## src/rtl/gnr_pkg.sv

```systemverilog
// Shared definitions for the gnr node: FSM encoding and transition-counter sizing.
package gnr_pkg;

    typedef enum logic [1:0] {
        ST_IDLE   = 2'd0,
        ST_RUN    = 2'd1,
        ST_STABLE = 2'd2
    } state_t;

    localparam int          TRANS_W   = 16;
    localparam logic [15:0] TRANS_MAX = 16'hFFFF;

endpackage

```

## src/rtl/gnr_node_p_if.sv

```systemverilog
// Node port bundle. Strobes are single-cycle level samples on the rising clk edge;
// there is no back-pressure, so every qualified strobe is consumed in the cycle it is seen.
interface gnr_node_p_if
    import gnr_pkg::*;
#(
    parameter int W = 1
);
    logic               start;
    logic               reset_nos;
    logic               start_s0;
    logic               start_s1;
    logic [W-1:0]       init_state;
    logic [W-1:0]       next_s0;
    logic [W-1:0]       next_s1;
    logic [W-1:0]       s0;
    logic [W-1:0]       s1;
    logic [W-1:0]       out_s0;
    logic [W-1:0]       out_s1;
    logic               changed;
    logic               stable;
    logic [TRANS_W-1:0] trans_cnt;

    modport master (
        output start, reset_nos, start_s0, start_s1, init_state, next_s0, next_s1,
        input  s0, s1, out_s0, out_s1, changed, stable, trans_cnt
    );

    modport slave (
        input  start, reset_nos, start_s0, start_s1, init_state, next_s0, next_s1,
        output s0, s1, out_s0, out_s1, changed, stable, trans_cnt
    );
endinterface

```

## src/rtl/gnr_sat_cnt.sv

```systemverilog
// Up-counter that sticks at MAX; synchronous clear wins over increment.
module gnr_sat_cnt #(
    parameter int          WIDTH = 8,
    parameter int unsigned MAX   = 255
) (
    input  logic             clk,
    input  logic             rst,
    input  logic             clr,
    input  logic             inc,
    output logic [WIDTH-1:0] cnt
);
    localparam logic [WIDTH-1:0] MAX_V = WIDTH'(MAX);

    logic [WIDTH-1:0] cnt_q;

    always_ff @(posedge clk or negedge rst) begin
        if (!rst) begin
            cnt_q <= '0;
        end else if (clr) begin
            cnt_q <= '0;
        end else if (inc && (cnt_q != MAX_V)) begin
            cnt_q <= cnt_q + 1'b1;
        end
    end

    assign cnt = cnt_q;
endmodule

```

## src/rtl/gnr_node_p.sv

```systemverilog
// Two-phase network node: divided s0 update, direct s1 update, change tracking and
// a steady-state detector built on consecutive unchanged s1 updates.
module gnr_node_p
    import gnr_pkg::*;
#(
    parameter int W          = 1,
    parameter int DIV        = 2,
    parameter int STABLE_LIM = 4
) (
    input  logic         clk,
    input  logic         rst,
    gnr_node_p_if.slave  bus,
    output state_t       state_dbg,
    output logic [7:0]   div_cnt_dbg,
    output logic [7:0]   stable_cnt_dbg
);
    localparam int DW = (DIV > 1) ? $clog2(DIV) : 1;
    localparam int SW = $clog2(STABLE_LIM + 1);
    localparam logic [DW-1:0] DIV_MAX = DW'(DIV - 1);
    localparam logic [SW-1:0] SLIM    = SW'(STABLE_LIM);

    state_t             state_q, state_d;
    logic [W-1:0]       s0_q, s1_q;
    logic [DW-1:0]      div_cnt_q;
    logic               changed_q;
    logic [SW-1:0]      stable_cnt;
    logic [TRANS_W-1:0] trans_cnt;
    logic               q0, q1, s0_load, ch0, ch1, vchg;

    // Strobes are only honoured while enabled, out of IDLE, and not overridden by a reload.
    assign q0      = bus.start && bus.start_s0 && (state_q != ST_IDLE) && !bus.reset_nos;
    assign q1      = bus.start && bus.start_s1 && (state_q != ST_IDLE) && !bus.reset_nos;
    assign s0_load = q0 && (div_cnt_q == DIV_MAX);
    assign ch0     = s0_load && (bus.next_s0 != s0_q);
    assign ch1     = q1 && (bus.next_s1 != s1_q);
    assign vchg    = ch0 || ch1;

    always_ff @(posedge clk or negedge rst) begin
        if (!rst) begin
            state_q <= ST_IDLE;
        end else begin
            state_q <= state_d;
        end
    end

    always_comb begin
        state_d = state_q;
        case (state_q)
            ST_IDLE:   if (bus.reset_nos) state_d = ST_RUN;
            ST_RUN:    if (bus.reset_nos) state_d = ST_RUN;
                       else if (!vchg && (stable_cnt == SLIM)) state_d = ST_STABLE;
            ST_STABLE: if (bus.reset_nos || vchg) state_d = ST_RUN;
            default:   state_d = ST_IDLE;
        endcase
    end

    always_ff @(posedge clk or negedge rst) begin
        if (!rst) begin
            s0_q      <= '0;
            s1_q      <= '0;
            div_cnt_q <= '0;
            changed_q <= 1'b0;
        end else if (bus.reset_nos) begin
            s0_q      <= bus.init_state;
            s1_q      <= bus.init_state;
            div_cnt_q <= DIV_MAX;
            changed_q <= 1'b0;
        end else begin
            if (q0) begin
                if (s0_load) begin
                    s0_q      <= bus.next_s0;
                    div_cnt_q <= '0;
                end else begin
                    div_cnt_q <= div_cnt_q + 1'b1;
                end
            end
            if (q1) s1_q <= bus.next_s1;
            changed_q <= vchg;
        end
    end

    gnr_sat_cnt #(.WIDTH(TRANS_W), .MAX(TRANS_MAX)) u_trans_cnt (
        .clk (clk),
        .rst (rst),
        .clr (bus.reset_nos),
        .inc (vchg),
        .cnt (trans_cnt)
    );

    // Any change, including an s0 change without start_s1, restarts the steady-state run.
    gnr_sat_cnt #(.WIDTH(SW), .MAX(STABLE_LIM)) u_stable_cnt (
        .clk (clk),
        .rst (rst),
        .clr (bus.reset_nos || vchg),
        .inc (q1),
        .cnt (stable_cnt)
    );

    assign bus.s0        = s0_q;
    assign bus.s1        = s1_q;
    assign bus.out_s0    = s0_q;
    assign bus.out_s1    = s1_q;
    assign bus.changed   = changed_q;
    assign bus.stable    = (state_q == ST_STABLE);
    assign bus.trans_cnt = trans_cnt;

    assign state_dbg      = state_q;
    assign div_cnt_dbg    = 8'(div_cnt_q);
    assign stable_cnt_dbg = 8'(stable_cnt);
endmodule

```

## src/flat_wrapper.sv

```systemverilog
// flat-port wrapper written by rule: the top's interface ports become plain ports
module gnr_node_p_flat import gnr_pkg::*;
#(
    parameter int W          = 1,
    parameter int DIV        = 2,
    parameter int STABLE_LIM = 4
)
  (clk, rst, state_dbg, div_cnt_dbg, stable_cnt_dbg, bus_start, bus_reset_nos, bus_start_s0, bus_start_s1, bus_init_state, bus_next_s0, bus_next_s1, bus_s0, bus_s1, bus_out_s0, bus_out_s1, bus_changed, bus_stable, bus_trans_cnt);
  gnr_node_p_if #(.W(W)) bus_i ();
  input  logic clk;
  input  logic rst;
  output state_t state_dbg;
  output logic [7:0] div_cnt_dbg;
  output logic [7:0] stable_cnt_dbg;
  input wire logic [$bits(bus_i.start)-1:0] bus_start;
  input wire logic [$bits(bus_i.reset_nos)-1:0] bus_reset_nos;
  input wire logic [$bits(bus_i.start_s0)-1:0] bus_start_s0;
  input wire logic [$bits(bus_i.start_s1)-1:0] bus_start_s1;
  input wire logic [$bits(bus_i.init_state)-1:0] bus_init_state;
  input wire logic [$bits(bus_i.next_s0)-1:0] bus_next_s0;
  input wire logic [$bits(bus_i.next_s1)-1:0] bus_next_s1;
  output wire logic [$bits(bus_i.s0)-1:0] bus_s0;
  output wire logic [$bits(bus_i.s1)-1:0] bus_s1;
  output wire logic [$bits(bus_i.out_s0)-1:0] bus_out_s0;
  output wire logic [$bits(bus_i.out_s1)-1:0] bus_out_s1;
  output wire logic [$bits(bus_i.changed)-1:0] bus_changed;
  output wire logic [$bits(bus_i.stable)-1:0] bus_stable;
  output wire logic [$bits(bus_i.trans_cnt)-1:0] bus_trans_cnt;
  assign bus_i.start = bus_start;
  assign bus_i.reset_nos = bus_reset_nos;
  assign bus_i.start_s0 = bus_start_s0;
  assign bus_i.start_s1 = bus_start_s1;
  assign bus_i.init_state = bus_init_state;
  assign bus_i.next_s0 = bus_next_s0;
  assign bus_i.next_s1 = bus_next_s1;
  assign bus_s0 = bus_i.s0;
  assign bus_s1 = bus_i.s1;
  assign bus_out_s0 = bus_i.out_s0;
  assign bus_out_s1 = bus_i.out_s1;
  assign bus_changed = bus_i.changed;
  assign bus_stable = bus_i.stable;
  assign bus_trans_cnt = bus_i.trans_cnt;
  gnr_node_p #(.W(W), .DIV(DIV), .STABLE_LIM(STABLE_LIM)) u_core (.clk(clk), .rst(rst), .bus(bus_i), .state_dbg(state_dbg), .div_cnt_dbg(div_cnt_dbg), .stable_cnt_dbg(stable_cnt_dbg));
endmodule
```

## config.mk

```make
export PLATFORM = asap7
export DESIGN_NAME = gnr_node_p_flat
export DESIGN_NICKNAME = d
export VERILOG_FILES = /design/src/rtl/gnr_pkg.sv /design/src/rtl/gnr_node_p_if.sv /design/src/rtl/gnr_sat_cnt.sv /design/src/rtl/gnr_node_p.sv /design/src/flat_wrapper.sv
export SDC_FILE = /design/constraint.sdc
export NUM_CORES = 1
export LEC_CHECK = 0
export ABC_AREA = 0
export BUFFER_PORTS_ARGS = -buffer_cell BUFx2_ASAP7_75t_R
export CORE_MARGIN = 1
export CORE_UTILIZATION = 37
export CORNER = TC
export CTS_BUF_LIST = BUFx8_ASAP7_75t_R
export DETAILED_ROUTE_END_ITERATION = 6
export PLACE_DENSITY = 0.61
export SLEW_MARGIN = 20
export SYNTH_ARGS = -nofsm -noshare
export SYNTH_HDL_FRONTEND = slang
export SYNTH_SLANG_ARGS = --single-unit
```

## constraint.sdc

```tcl
# times in ps, capacitances in fF
create_clock -name clk -period 530 [get_ports clk]
set_input_delay 132.5 -clock clk [delete_from_list [all_inputs] [get_ports clk]]
set_output_delay 132.5 -clock clk [all_outputs]
set_load 3 [all_outputs]
```

# == Yosys cells after proc, flatten, opt, wreduce, memory -nomap -nowiden ==
# Cells that the tools add are included.
# totals
in_bits,9
word_cells,63
regBits,25
# classes
mux,18
addsub,3
n_eq_ne,10
reduce_logical,25
# ops
cell,count
2-to-1 mux 16 bit,2
"adder 16 x 1 -> 16 bit, second input constant",1
"!= test 16 bit, second input constant",1
logical AND 1 bit,12
nonzero test 2 bit,6
2-to-1 mux 1 bit,9
2-to-1 mux 2 bit,4
2-to-1 mux 3 bit,2
one-hot mux 2 bit (3 select lines),1
"adder 3 x 1 -> 3 bit, second input constant",1
"== test 3 bit, second input constant",1
"!= test 3 x 2 -> 1 bit, second input constant",1
"!= test 3 bit, second input constant",1
AND reduction 3 bit,1
"== test 2 x 1 -> 1 bit, second input constant",1
"== test 2 bit, second input constant",1
logical NOT 1 bit,2
logical NOT 2 bit,1
logical OR 1 bit,2
!= test 1 bit,2
"!= test 2 x 1 -> 1 bit, second input constant",1
"!= test 2 bit, second input constant",1
AND reduction 2 bit,1
"adder 1 bit, second input constant",1

# == Depth between registers and ports, before layout ==
# Gate-level depths: netlist (run 1).
# depth
word_depth,11
ltp_mapped,7
ltp_nobuf,5

# == Cells and area by module ==
# Synthesis (run 1) repeated with hierarchy kept, for this count alone.
# hier_totals
hier_cells,171
area_unflattened_um2,22.774
# by_module_without_submodules
module,instances,cells_per_inst,area_each_um2,seq_area_each_um2
gnr_sat_cnt at u_core.u_trans_cnt,1,93,12.641,6.065
gnr_node_p,1,60,7.815,2.274
gnr_sat_cnt at u_core.u_stable_cnt,1,18,2.318,1.137

# == Worst setup path after synthesis (run 1) ==
# No wires, ideal clock.
# synth_timing
kind,input-to-reg
from,input bus_next_s0
to,register u_core.u_trans_cnt.cnt_q[14] (netlist: u_core.u_trans_cnt.cnt[14])
required_time_ps,505.8
path_buffers,1
path_stages,6
t_arrival_ps,316.1
path_slack_ps,189.8
cell_sequence,XOR2x1 OR5x1 AO22x2 BUFx6f OR3x1 AOI21x1
# synth_between
elab_chain_len,5
# synth_rtl
element,line_no,rtl
"start, declared",flat_wrapper.sv:20,input wire logic [$bits(bus_i.next_s0)-1:0] bus_next_s0;
!= test 1 bit,gnr_node_p.sv:34,assign ch0 = s0_load && (bus.next_s0 != s0_q);
logical AND 1 bit,gnr_node_p.sv:34,
logical OR 1 bit,gnr_node_p.sv:36,assign vchg = ch0 || ch1;
logical AND 1 bit,gnr_sat_cnt.sv:21,end else if (inc && (cnt_q != MAX_V)) begin
nonzero test 2 bit (no source line),-,
"end signal, assigned",gnr_sat_cnt.sv:22,cnt_q <= cnt_q + 1'b1;
"end, declared",gnr_sat_cnt.sv:14,logic [WIDTH-1:0] cnt_q;
# Every way passes these cells.
# A chain may end at the register's enable or synchronous reset.

# == Final worst setup path (run 1) ==
# layout_timing
from,register u_core.state_q[1] (netlist: u_core.state_dbg[1])
to,output bus_stable
# layout_between
elab_chain_len,1
# layout_rtl
element,line_no,rtl
"start, declared",gnr_node_p.sv:22,"state_t state_q, state_d;"
"start signal, assigned",gnr_node_p.sv:42,state_q <= state_d;
== test 2 bit,gnr_node_p.sv:104,assign bus.stable = (state_q == ST_STABLE);
"end, declared",flat_wrapper.sv:27,output wire logic [$bits(bus_i.stable)-1:0] bus_stable;
# Every way passes these cells.

==> impl.org, run 1 <==
** Clocking
- Clock tree synthesis selected as its root buffer the cell BUFx8.
- Clock Tree Buf Depth :: 2
- CTS tree :: built
- Clock tree synthesis inserted a total of 3 buffers.
- CTS H-tree lvls :: 1
- Post-CTS repair changed the size of 0 cells.
- Clock-pin slew reported for the worst setup and hold paths after clock tree synthesis :: 18 ps
- After clock tree synthesis, the setup repair step added 0 buffers.
- Hold-fix buffers, CTS :: 0
- CTS saw 25 sinks.
- For the worst-skew pair, the clock arrives at the later sink with an insertion delay of 47 ps.

** Finish
- In the final layout, the share of cells above drive strength 1 is 31.4%.
- In the final design database the tool counted 236 nets.
- The finished layout holds 282 standard cells, fillers aside.
- Count of inserted antenna diode cells :: 0
- Area Overhead vs Synth :: 21.0%
- Area of all placed cells without fillers :: 27.3 µm²
- Cells fill 46.7% of the core in the end.

** Timing
- For the final routed database, the setup TNS stands at 0 ps.
- Setup repair after global routing left no endpoint under its margin.
- Max Transition Viols Final :: 0
- Number of endpoints with negative hold slack in the final report :: 0
- Timing would allow up to 3000 MHz.
- The worst path uses 62.9% of the clock period.
- Clk_skew :: 2.11 ps
- Worst Slack Setup Final :: 197 ps
- Post-layout min period :: 333 ps
- Tightest slew margin relative to the limit :: 60.7%
- Worst slack on hold paths :: 62.3 ps
- Setup violations remaining at the end of the flow were counted as 0.
- At the pin with the least slew margin, the transition time is 126 ps.

** Power
- The worst-case IR drop observed on VDD is 0.000983 V.
- Summing internal, switching and leakage power gives 0.0931 mW.
- For this design the static power due to leakage is 19.7 nW.
- In this run the power density over the cells is 3410 nW/µm².

** Synthesis
- Among all cell types in the netlist, the one instantiated most often is INVx1.
- Fraction of registers with async set/reset :: 100%
- FF+latch count, synth :: 25
- Summing the areas of all compound-gate instances in the mapped netlist gives 19.3% of the synthesized area.
- For this run, the number of Yosys warnings is 1.
- Simple-gate share of the synthesized area :: 23.1%
- Most numerous cell types in the synthesized netlist :: INVx1, DFFASRHQNx1, BUFx2, AO21x1, OR3x1
- The average instance in the mapped netlist occupies 0.132 µm².
- Sequential share of the synthesized area :: 42.1%
- Adder-cell share of the synthesized area :: 0%
- After synthesis, the largest family of logic cells by area is simple AND/OR/NAND/NOR gates.
- Number of distinct library cell variants in the gate-level netlist after synthesis :: 34
- After synthesis, the largest area contributor takes up 42.1% of total cell area.
- After synthesis the cells add up to 22.5 µm².
- Most area-consuming cells after synthesis :: DFFASRHQNx1, INVx1, BUFx2
- Mapped Cells :: 171
- Cell type contributing the most total cell area after synthesis :: DFFASRHQNx1
- Synth Flop Type :: DFFASRHQNx1
- After Yosys synthesis, XOR and XNOR cells account for 2.20% of the synthesized area.

** Routing
- Post-detailed-route count of antenna-violating nets :: 0
- Via density per instance :: 6.00
- M2 Routed Length :: 173 µm
- For this run, design rule violations remaining after detail routing come to 0.
- Violation count after the first detailed-route iteration :: 60
- Summed over all nets, wire length on M4 after detailed routing comes to 39 µm.
- After detailed routing, the total wire length is 450 µm.
- DR WL/cell :: 1.60 µm
- The first TritonRoute pass finished after 3 iterations.
- The routed design uses 213 µm of M3 wire.
- Via count :: 1691

** Run
- MaxCap Viol Count :: 0

** Floorplanning
- Area of the core region :: 58.4 µm²
- Initial Utilization :: 38.6%
- From bottom edge to top edge, the die measures 9.80 µm.
- DIE WIDTH :: 9.80 µm
- # rows :: 28
- Area of the die :: 96.0 µm²
- Top-level port count :: 49

** Global route
- First-pass GRT wire length :: 717 µm
- Maximum number of pins on one net before global-route repair :: 26
- For this run, the total global-route usage over all layers was measured as 5.76%.
- Via count of the first global-routing pass :: 1587
- After global routing the overflow that remains totals 0.

** Setup path
- Kind of end point of the critical path :: output port
- The critical path in this run is classified as flip-flop to output port.
- Crit path from :: u_core.state_dbg[1]$_DFFE_PN0P_
- Startpoint of the most critical register-to-register path :: u_core.state_dbg[1]$_DFFE_PN0P_
- Data arrival, critical path :: 201 ps
- STA puts the critical path data required time at 398 ps.
- Category of the worst setup path launch point :: flip-flop
- Crit-path max FO :: 5

** Status
- Outcome :: finished, final reports clean

** Placed design
- Inst Count DP :: 278
- The placed instances occupy a cell area of 26.7 µm².
- OpenSTA, run right after detailed placement, puts the worst setup slack at 150 ps.
- Port buffering added 36 buffers.
- Weighted congestion at the end of routability-driven global placement :: 0.541
- After legalization and detailed placement, the total HPWL measured 347 µm.

** Hold path
- The worst hold path begins at u_core.u_trans_cnt.cnt[15]$_DFFE_PN0P_.
- Tightest Hold Check Type :: flip-flop to flip-flop
==> per-layer routing <==
layer  vias to the layer above  GRT usage (%)  part of all wire (%)
M1                         643              -                     -
M2                         916           13.0                    38
M3                         100           10.8                    47
M4                          32           1.68                   8.7
M5                           0           2.88                   5.3
M6                           0              0                     0
M7                           -              0                     0
==> power breakdown <==
group	leakage [nW]	total [mW]	switching [mW]	internal, mW
Combinational	15.2	0.0185	0.0124	0.00606
Sequential	3.74	0.0364	0.00134	0.0351
Clock	0.767	0.0382	0.0183	0.0199
==> cell usage in the layout, fill, tap and decap left out, types with 2 or more instances in the layout <==
| cell | netlist | routed |
|---|---|---|
| AOI21x1 | 2 | 2 |
| INVx2 | 1 | 2 |
| TIELOx1 | 1 | 12 |
| OR2x2 | 3 | 3 |
| AO221x1 | 2 | 2 |
| INVx1 | 28 | 28 |
| NOR2x1 | 5 | 5 |
| AOI221x1 | 2 | 2 |
| OR5x1 | 2 | 2 |
| NAND2x1 | 4 | 4 |
| BUFx8 | 0 | 3 |
| TIEHIx1 | 1 | 25 |
| DFFASRHQNx1 | 25 | 25 |
| AO21x1 | 11 | 11 |
| AND3x1 | 8 | 8 |
| OAI21x1 | 4 | 4 |
| AND5x1 | 3 | 3 |
| OA21x2 | 8 | 8 |
| OR3x1 | 9 | 9 |
| AND4x1 | 3 | 3 |
| OR4x1 | 7 | 7 |
| OR4x2 | 2 | 2 |
| AND2x2 | 6 | 6 |
| BUFx2 | 16 | 36 |
| OA211x2 | 6 | 6 |
==> flip-flops by register name, summed over array words and instances, names as in the netlist <==
signal and flops:
u_core.bus.out_s1 1, u_core.div_cnt_q 1, u_core.u_stable_cnt.cnt 3, u_core.u_trans_cnt.cnt 16
u_core.bus.out_s0 1, u_core.bus.changed 1, u_core.state_dbg 2
==> critical path: stages (launching register included) <==
cell,delay [ps]
DFFASRHQNx1,77
INVx1,27
AND2x2,27
BUFx2,23
==> cells by family after synthesis <==
family | count (synthesis)
AOI/OAI and AO/OA | 38
xor gates and xnor gates | 3
buffers and inverters | 49
DFF | 25
other | 2
and+or+nand+nor | 54
==> area by class of cell <==
cell class / count / area [µm²]
clock buffer: 3 / 0.525
clock inverter: 1 / 0.0583
fill: 335 / 31.1
inverter: 29 / 1.28
multi-input combinational: 95 / 10.0
sequential: 25 / 9.48
tap: 56 / 1.63
tie: 37 / 1.62
timing repair buffer: 36 / 2.62
==> path summary, 6_finish.rpt <==
kind	end	slack, ps	depth (start not counted)
worst max-delay path	bus_stable	197	3
worst min-delay path	u_core.u_trans_cnt.cnt[15]$_DFFE_PN0P_	62	1
worst max register to register	u_core.u_trans_cnt.cnt[13]$_DFFE_PN0P_	224	5
worst min register to register	u_core.u_trans_cnt.cnt[15]$_DFFE_PN0P_	62	1
max in group asynchronous	u_core.bus.out_s1$_DFFE_PN0P_	405	1
min in group asynchronous	u_core.u_trans_cnt.cnt[10]$_DFFE_PN0P_	101	1
No activity file was read; power rests on OpenSTA's default activity.
==> run 2: changes to the inputs <==
--- a/config.mk
+++ b/config.mk
@@ -12,7 +12,7 @@
 export CORNER = TC
 export CTS_BUF_LIST = BUFx8_ASAP7_75t_R
 export DETAILED_ROUTE_END_ITERATION = 6
-export PLACE_DENSITY = 0.61
+export PLACE_DENSITY = 0.63
 export SLEW_MARGIN = 20
 export SYNTH_ARGS = -nofsm -noshare
 export SYNTH_HDL_FRONTEND = slang
==> constraint.sdc (replaced) <==
# times in ps, capacitances in fF
create_clock -name clk -period 280 [get_ports clk]
set_input_delay 70 -clock clk [delete_from_list [all_inputs] [get_ports clk]]
set_output_delay 70 -clock clk [all_outputs]
set_load 3 [all_outputs]
==> impl.org, run 2 (synthesized netlist as in run 1, its figures left out) <==
** Routing
- Number of iterations in the first detailed-routing pass :: 3 (unchanged)
- Final routed DRC violation total :: 0 (unchanged)
- DR WL/cell :: 1.57 µm (-1.4%)
- Sum of routed wire length over all layers :: 488 µm (+8.4%)
- The total via count in the routed design came to 1845 (+9.1%).
- The count of nets left with antenna violations after detail routing was 0 (unchanged).
- The number of DRC violations after detailed-routing iteration 0 was 45 (-25%).
- Via density per instance :: 5.95 (-0.75%)

** Clocking
- Clock insertion delay at the later pin of the skew report :: 47 ps (about the same)
- Sink Count :: 25 (unchanged)
- Clock-pin slew reported for the worst setup and hold paths after clock tree synthesis :: 18 ps (about the same)
- Clock tree synthesis selected as its root buffer the cell BUFx8.
- Hold-fix buffers, CTS :: 0 (unchanged)
- Clock Tree Buf Depth :: 2 (unchanged)
- Cts bufs inserted :: 3 (unchanged)
- The number of H-tree branching levels came to 1 (unchanged).
- TritonCTS built the clock tree.

** Setup path
- STA classifies the critical path endpoint as a flip-flop.
- The data arrival time of the critical path was 311 ps (+111 ps).
- The endpoint required time on the critical path came to 309 ps (-88 ps).
- STA classifies the critical path startpoint as a flip-flop.
- The largest fanout of any net on the critical path is 13 (+8).
- The depth of the worst register-to-register path is 6 (+1).
- The critical path in this run is classified as flip-flop to flip-flop.

** Placed design
- Placed cell area :: 29.0 µm² (+8.7%)
- The cell total after placement was 304 (+9.4%).
- The count of port buffers added during placement is 36 (unchanged).
- The estimated wirelength of the detail-placed design came to 377 µm (+8.8%).
- Worst setup timing slack at the placement stage :: -23.2 ps (-173 ps)
- The routability congestion estimate from global placement came to 0.550 (+1.7%).

** Timing
- Setup repair after global routing missed its margin :: yes
- Final worst-path cycle share :: 101%
- Subtracting the final worst setup slack from the clock period gives 282 ps.
- Max Transition Viols Final :: 0 (unchanged)
- The worst max-slew margin expressed relative to the limit was 65.0% (+4.3 points).
- The worst clock skew came to 2.39 ps (+0.282 ps).
- The count of endpoints failing setup in the final report was 2 (+2).
- Actual slew at the worst max-slew pin :: 112 ps (-13.7 ps)
- The final critical-path setup slack was -2.15 ps (-199 ps).
- The final-report hold violation count was 0 (unchanged).
- For this run, the top clock speed supported by timing is 3540 MHz.

** Floorplanning
- Area of the core region :: 58.4 µm² (unchanged)
- Area of the die :: 96.0 µm² (unchanged)
- Top-level port count :: 49 (unchanged)
- DIE HEIGHT :: 9.80 µm (unchanged)
- Initial Utilization :: 38.6% (unchanged)
- # rows :: 28 (unchanged)
- DIE WIDTH :: 9.80 µm (unchanged)

** Finish
- Highest-count cells in the layout ignoring fill and taps :: BUFx2, INVx1, BUFx3
- # fillers :: 365 (+9.0%)
- Share of layout cells above drive strength 1 :: 38.2% (+6.8 points)
- The net count reported at finish came to 264 (+12%).
- The diode insertion count for antenna repair was 0 (unchanged).
- Post-route insts no fill :: 310 (+9.9%)
- The area growth from synthesis to layout is 32.6%.
- Leaving out fill and tap cells, the most frequent cell in the layout is BUFx2.
- Area of all placed cells without fillers :: 29.8 µm² (+9.5%)
- The flip-flop count of the largest register, all copies and words added was 16 (unchanged).

** Status
- Outcome :: finished, violations left
- Failing checks :: setup timing

** Run
- MaxCap Viol Count :: 0 (unchanged)

** Power
- Peak supply drop :: 0.00204 V (+110%)
- Leakage component of the power :: 24.7 nW (+26%)
- Pwr dens :: 6090 nW/µm² (+78%)

** Global route
- The sum of overflow across all layers after global routing was 0 (unchanged).
- Via count of the first global-routing pass :: 1778 (+12%)
- Overall Global Routing Usage :: 6.41% (+0.65 points)
- Maximum number of pins on one net before global-route repair :: 26 (unchanged)
- The wire length of the first global-routing pass came to 798 µm (+11%).

** Hold path
- The min-delay analysis places its worst path in the category primary input to async pin.
run 2: cell count changes in the layout (fill, tap and decap cells not counted):
cell,before,now
AND2x4,1,2
INVx1,28,29
BUFx3,0,26
AND2x2,6,5
INVx2,2,1
BUFx6f,0,1
AO22x1,0,1
run 2: what timing repair did:
item / in CTS / in global routing
cloned: 1 / 0
setup buffers: 1 / 0
pin swaps: 4 / 1
endpoints found under the setup margin: 3 / 8
gates resized for setup: 0 / 1
run 2: path summary, 6_finish.rpt:
kind | startpoint | endpoint | slack [ps]
setup / recovery | u_core.bus.out_s0$_DFFE_PN0P_ | u_core.u_trans_cnt.cnt[13]$_DFFE_PN0P_ | -2
hold / removal | rst | u_core.u_trans_cnt.cnt[10]$_DFFE_PN0P_ | 37
setup reg to reg | u_core.bus.out_s0$_DFFE_PN0P_ | u_core.u_trans_cnt.cnt[13]$_DFFE_PN0P_ | -2
hold reg to reg | u_core.u_trans_cnt.cnt[15]$_DFFE_PN0P_ | u_core.u_trans_cnt.cnt[15]$_DFFE_PN0P_ | 63
max in group asynchronous | rst | u_core.bus.out_s1$_DFFE_PN0P_ | 215
min in group clk | bus_init_state | u_core.bus.out_s0$_DFFE_PN0P_ | 48
run 2: routing by layer:
| metal | GRT usage (%) | part of all wire, % | routed length (µm) | up-vias |
|---|---|---|---|---|
| M7 | 0 | 0 | 0 | - |
| M6 | 0 | 0 | 0 | 0 |
| M5 | 3.41 | 6.4 | 31 | 0 |
| M4 | 1.42 | 7.4 | 36 | 33 |
| M3 | 13.0 | 49 | 238 | 117 |
| M2 | 13.5 | 37 | 182 | 993 |
| M1 | - | - | - | 702 |
run 2: layout make-up:
cell class              instances  area (µm²)  area share, %
multi-input cells              96        10.2           34.2
flip-flops and latches         25        9.48           31.8
repair buffers                 63        5.04           16.9
well taps                      56        1.63           5.47
tie cells                      37        1.62           5.42
inverters                      29        1.28           4.30
clock buffers                   3       0.525           1.76
clock inverters                 1      0.0437          0.147
run 2: metrics by stage:
step | hold WS [ps] | TNS (ps) | power [mW] | utilization (%)
2_1_floorplan | 48.8 | -5.30 | 0.101 | -
6_report | 37.1 | -2.16 | 0.182 | 51.1
3_5_place_dp | 61.8 | -233 | 0.111 | 49.7
5_1_grt | 40.5 | -22.5 | 0.188 | 51.1
4_1_cts | 40.5 | -0.0569 | 0.182 | 51.0
3_3_place_gp | 62.5 | -199 | 0.111 | 49.7
run 2: report_power, final:
group | total, mW | leakage, nW | switching, mW | internal, mW
logic | 0.0422 | 20.2 | 0.0258 | 0.0165
registers | 0.0682 | 3.74 | 0.00177 | 0.0664
clock network | 0.0712 | 0.742 | 0.0338 | 0.0374
run 2: critical path, cell delays in order, from the launching register on:
cell and delay (ps):
DFFASRHQNx1 69, XOR2x1 30, OR5x1 61, AOI22x1 24, BUFx6f 25, AND4x1 32
AO221x1 20
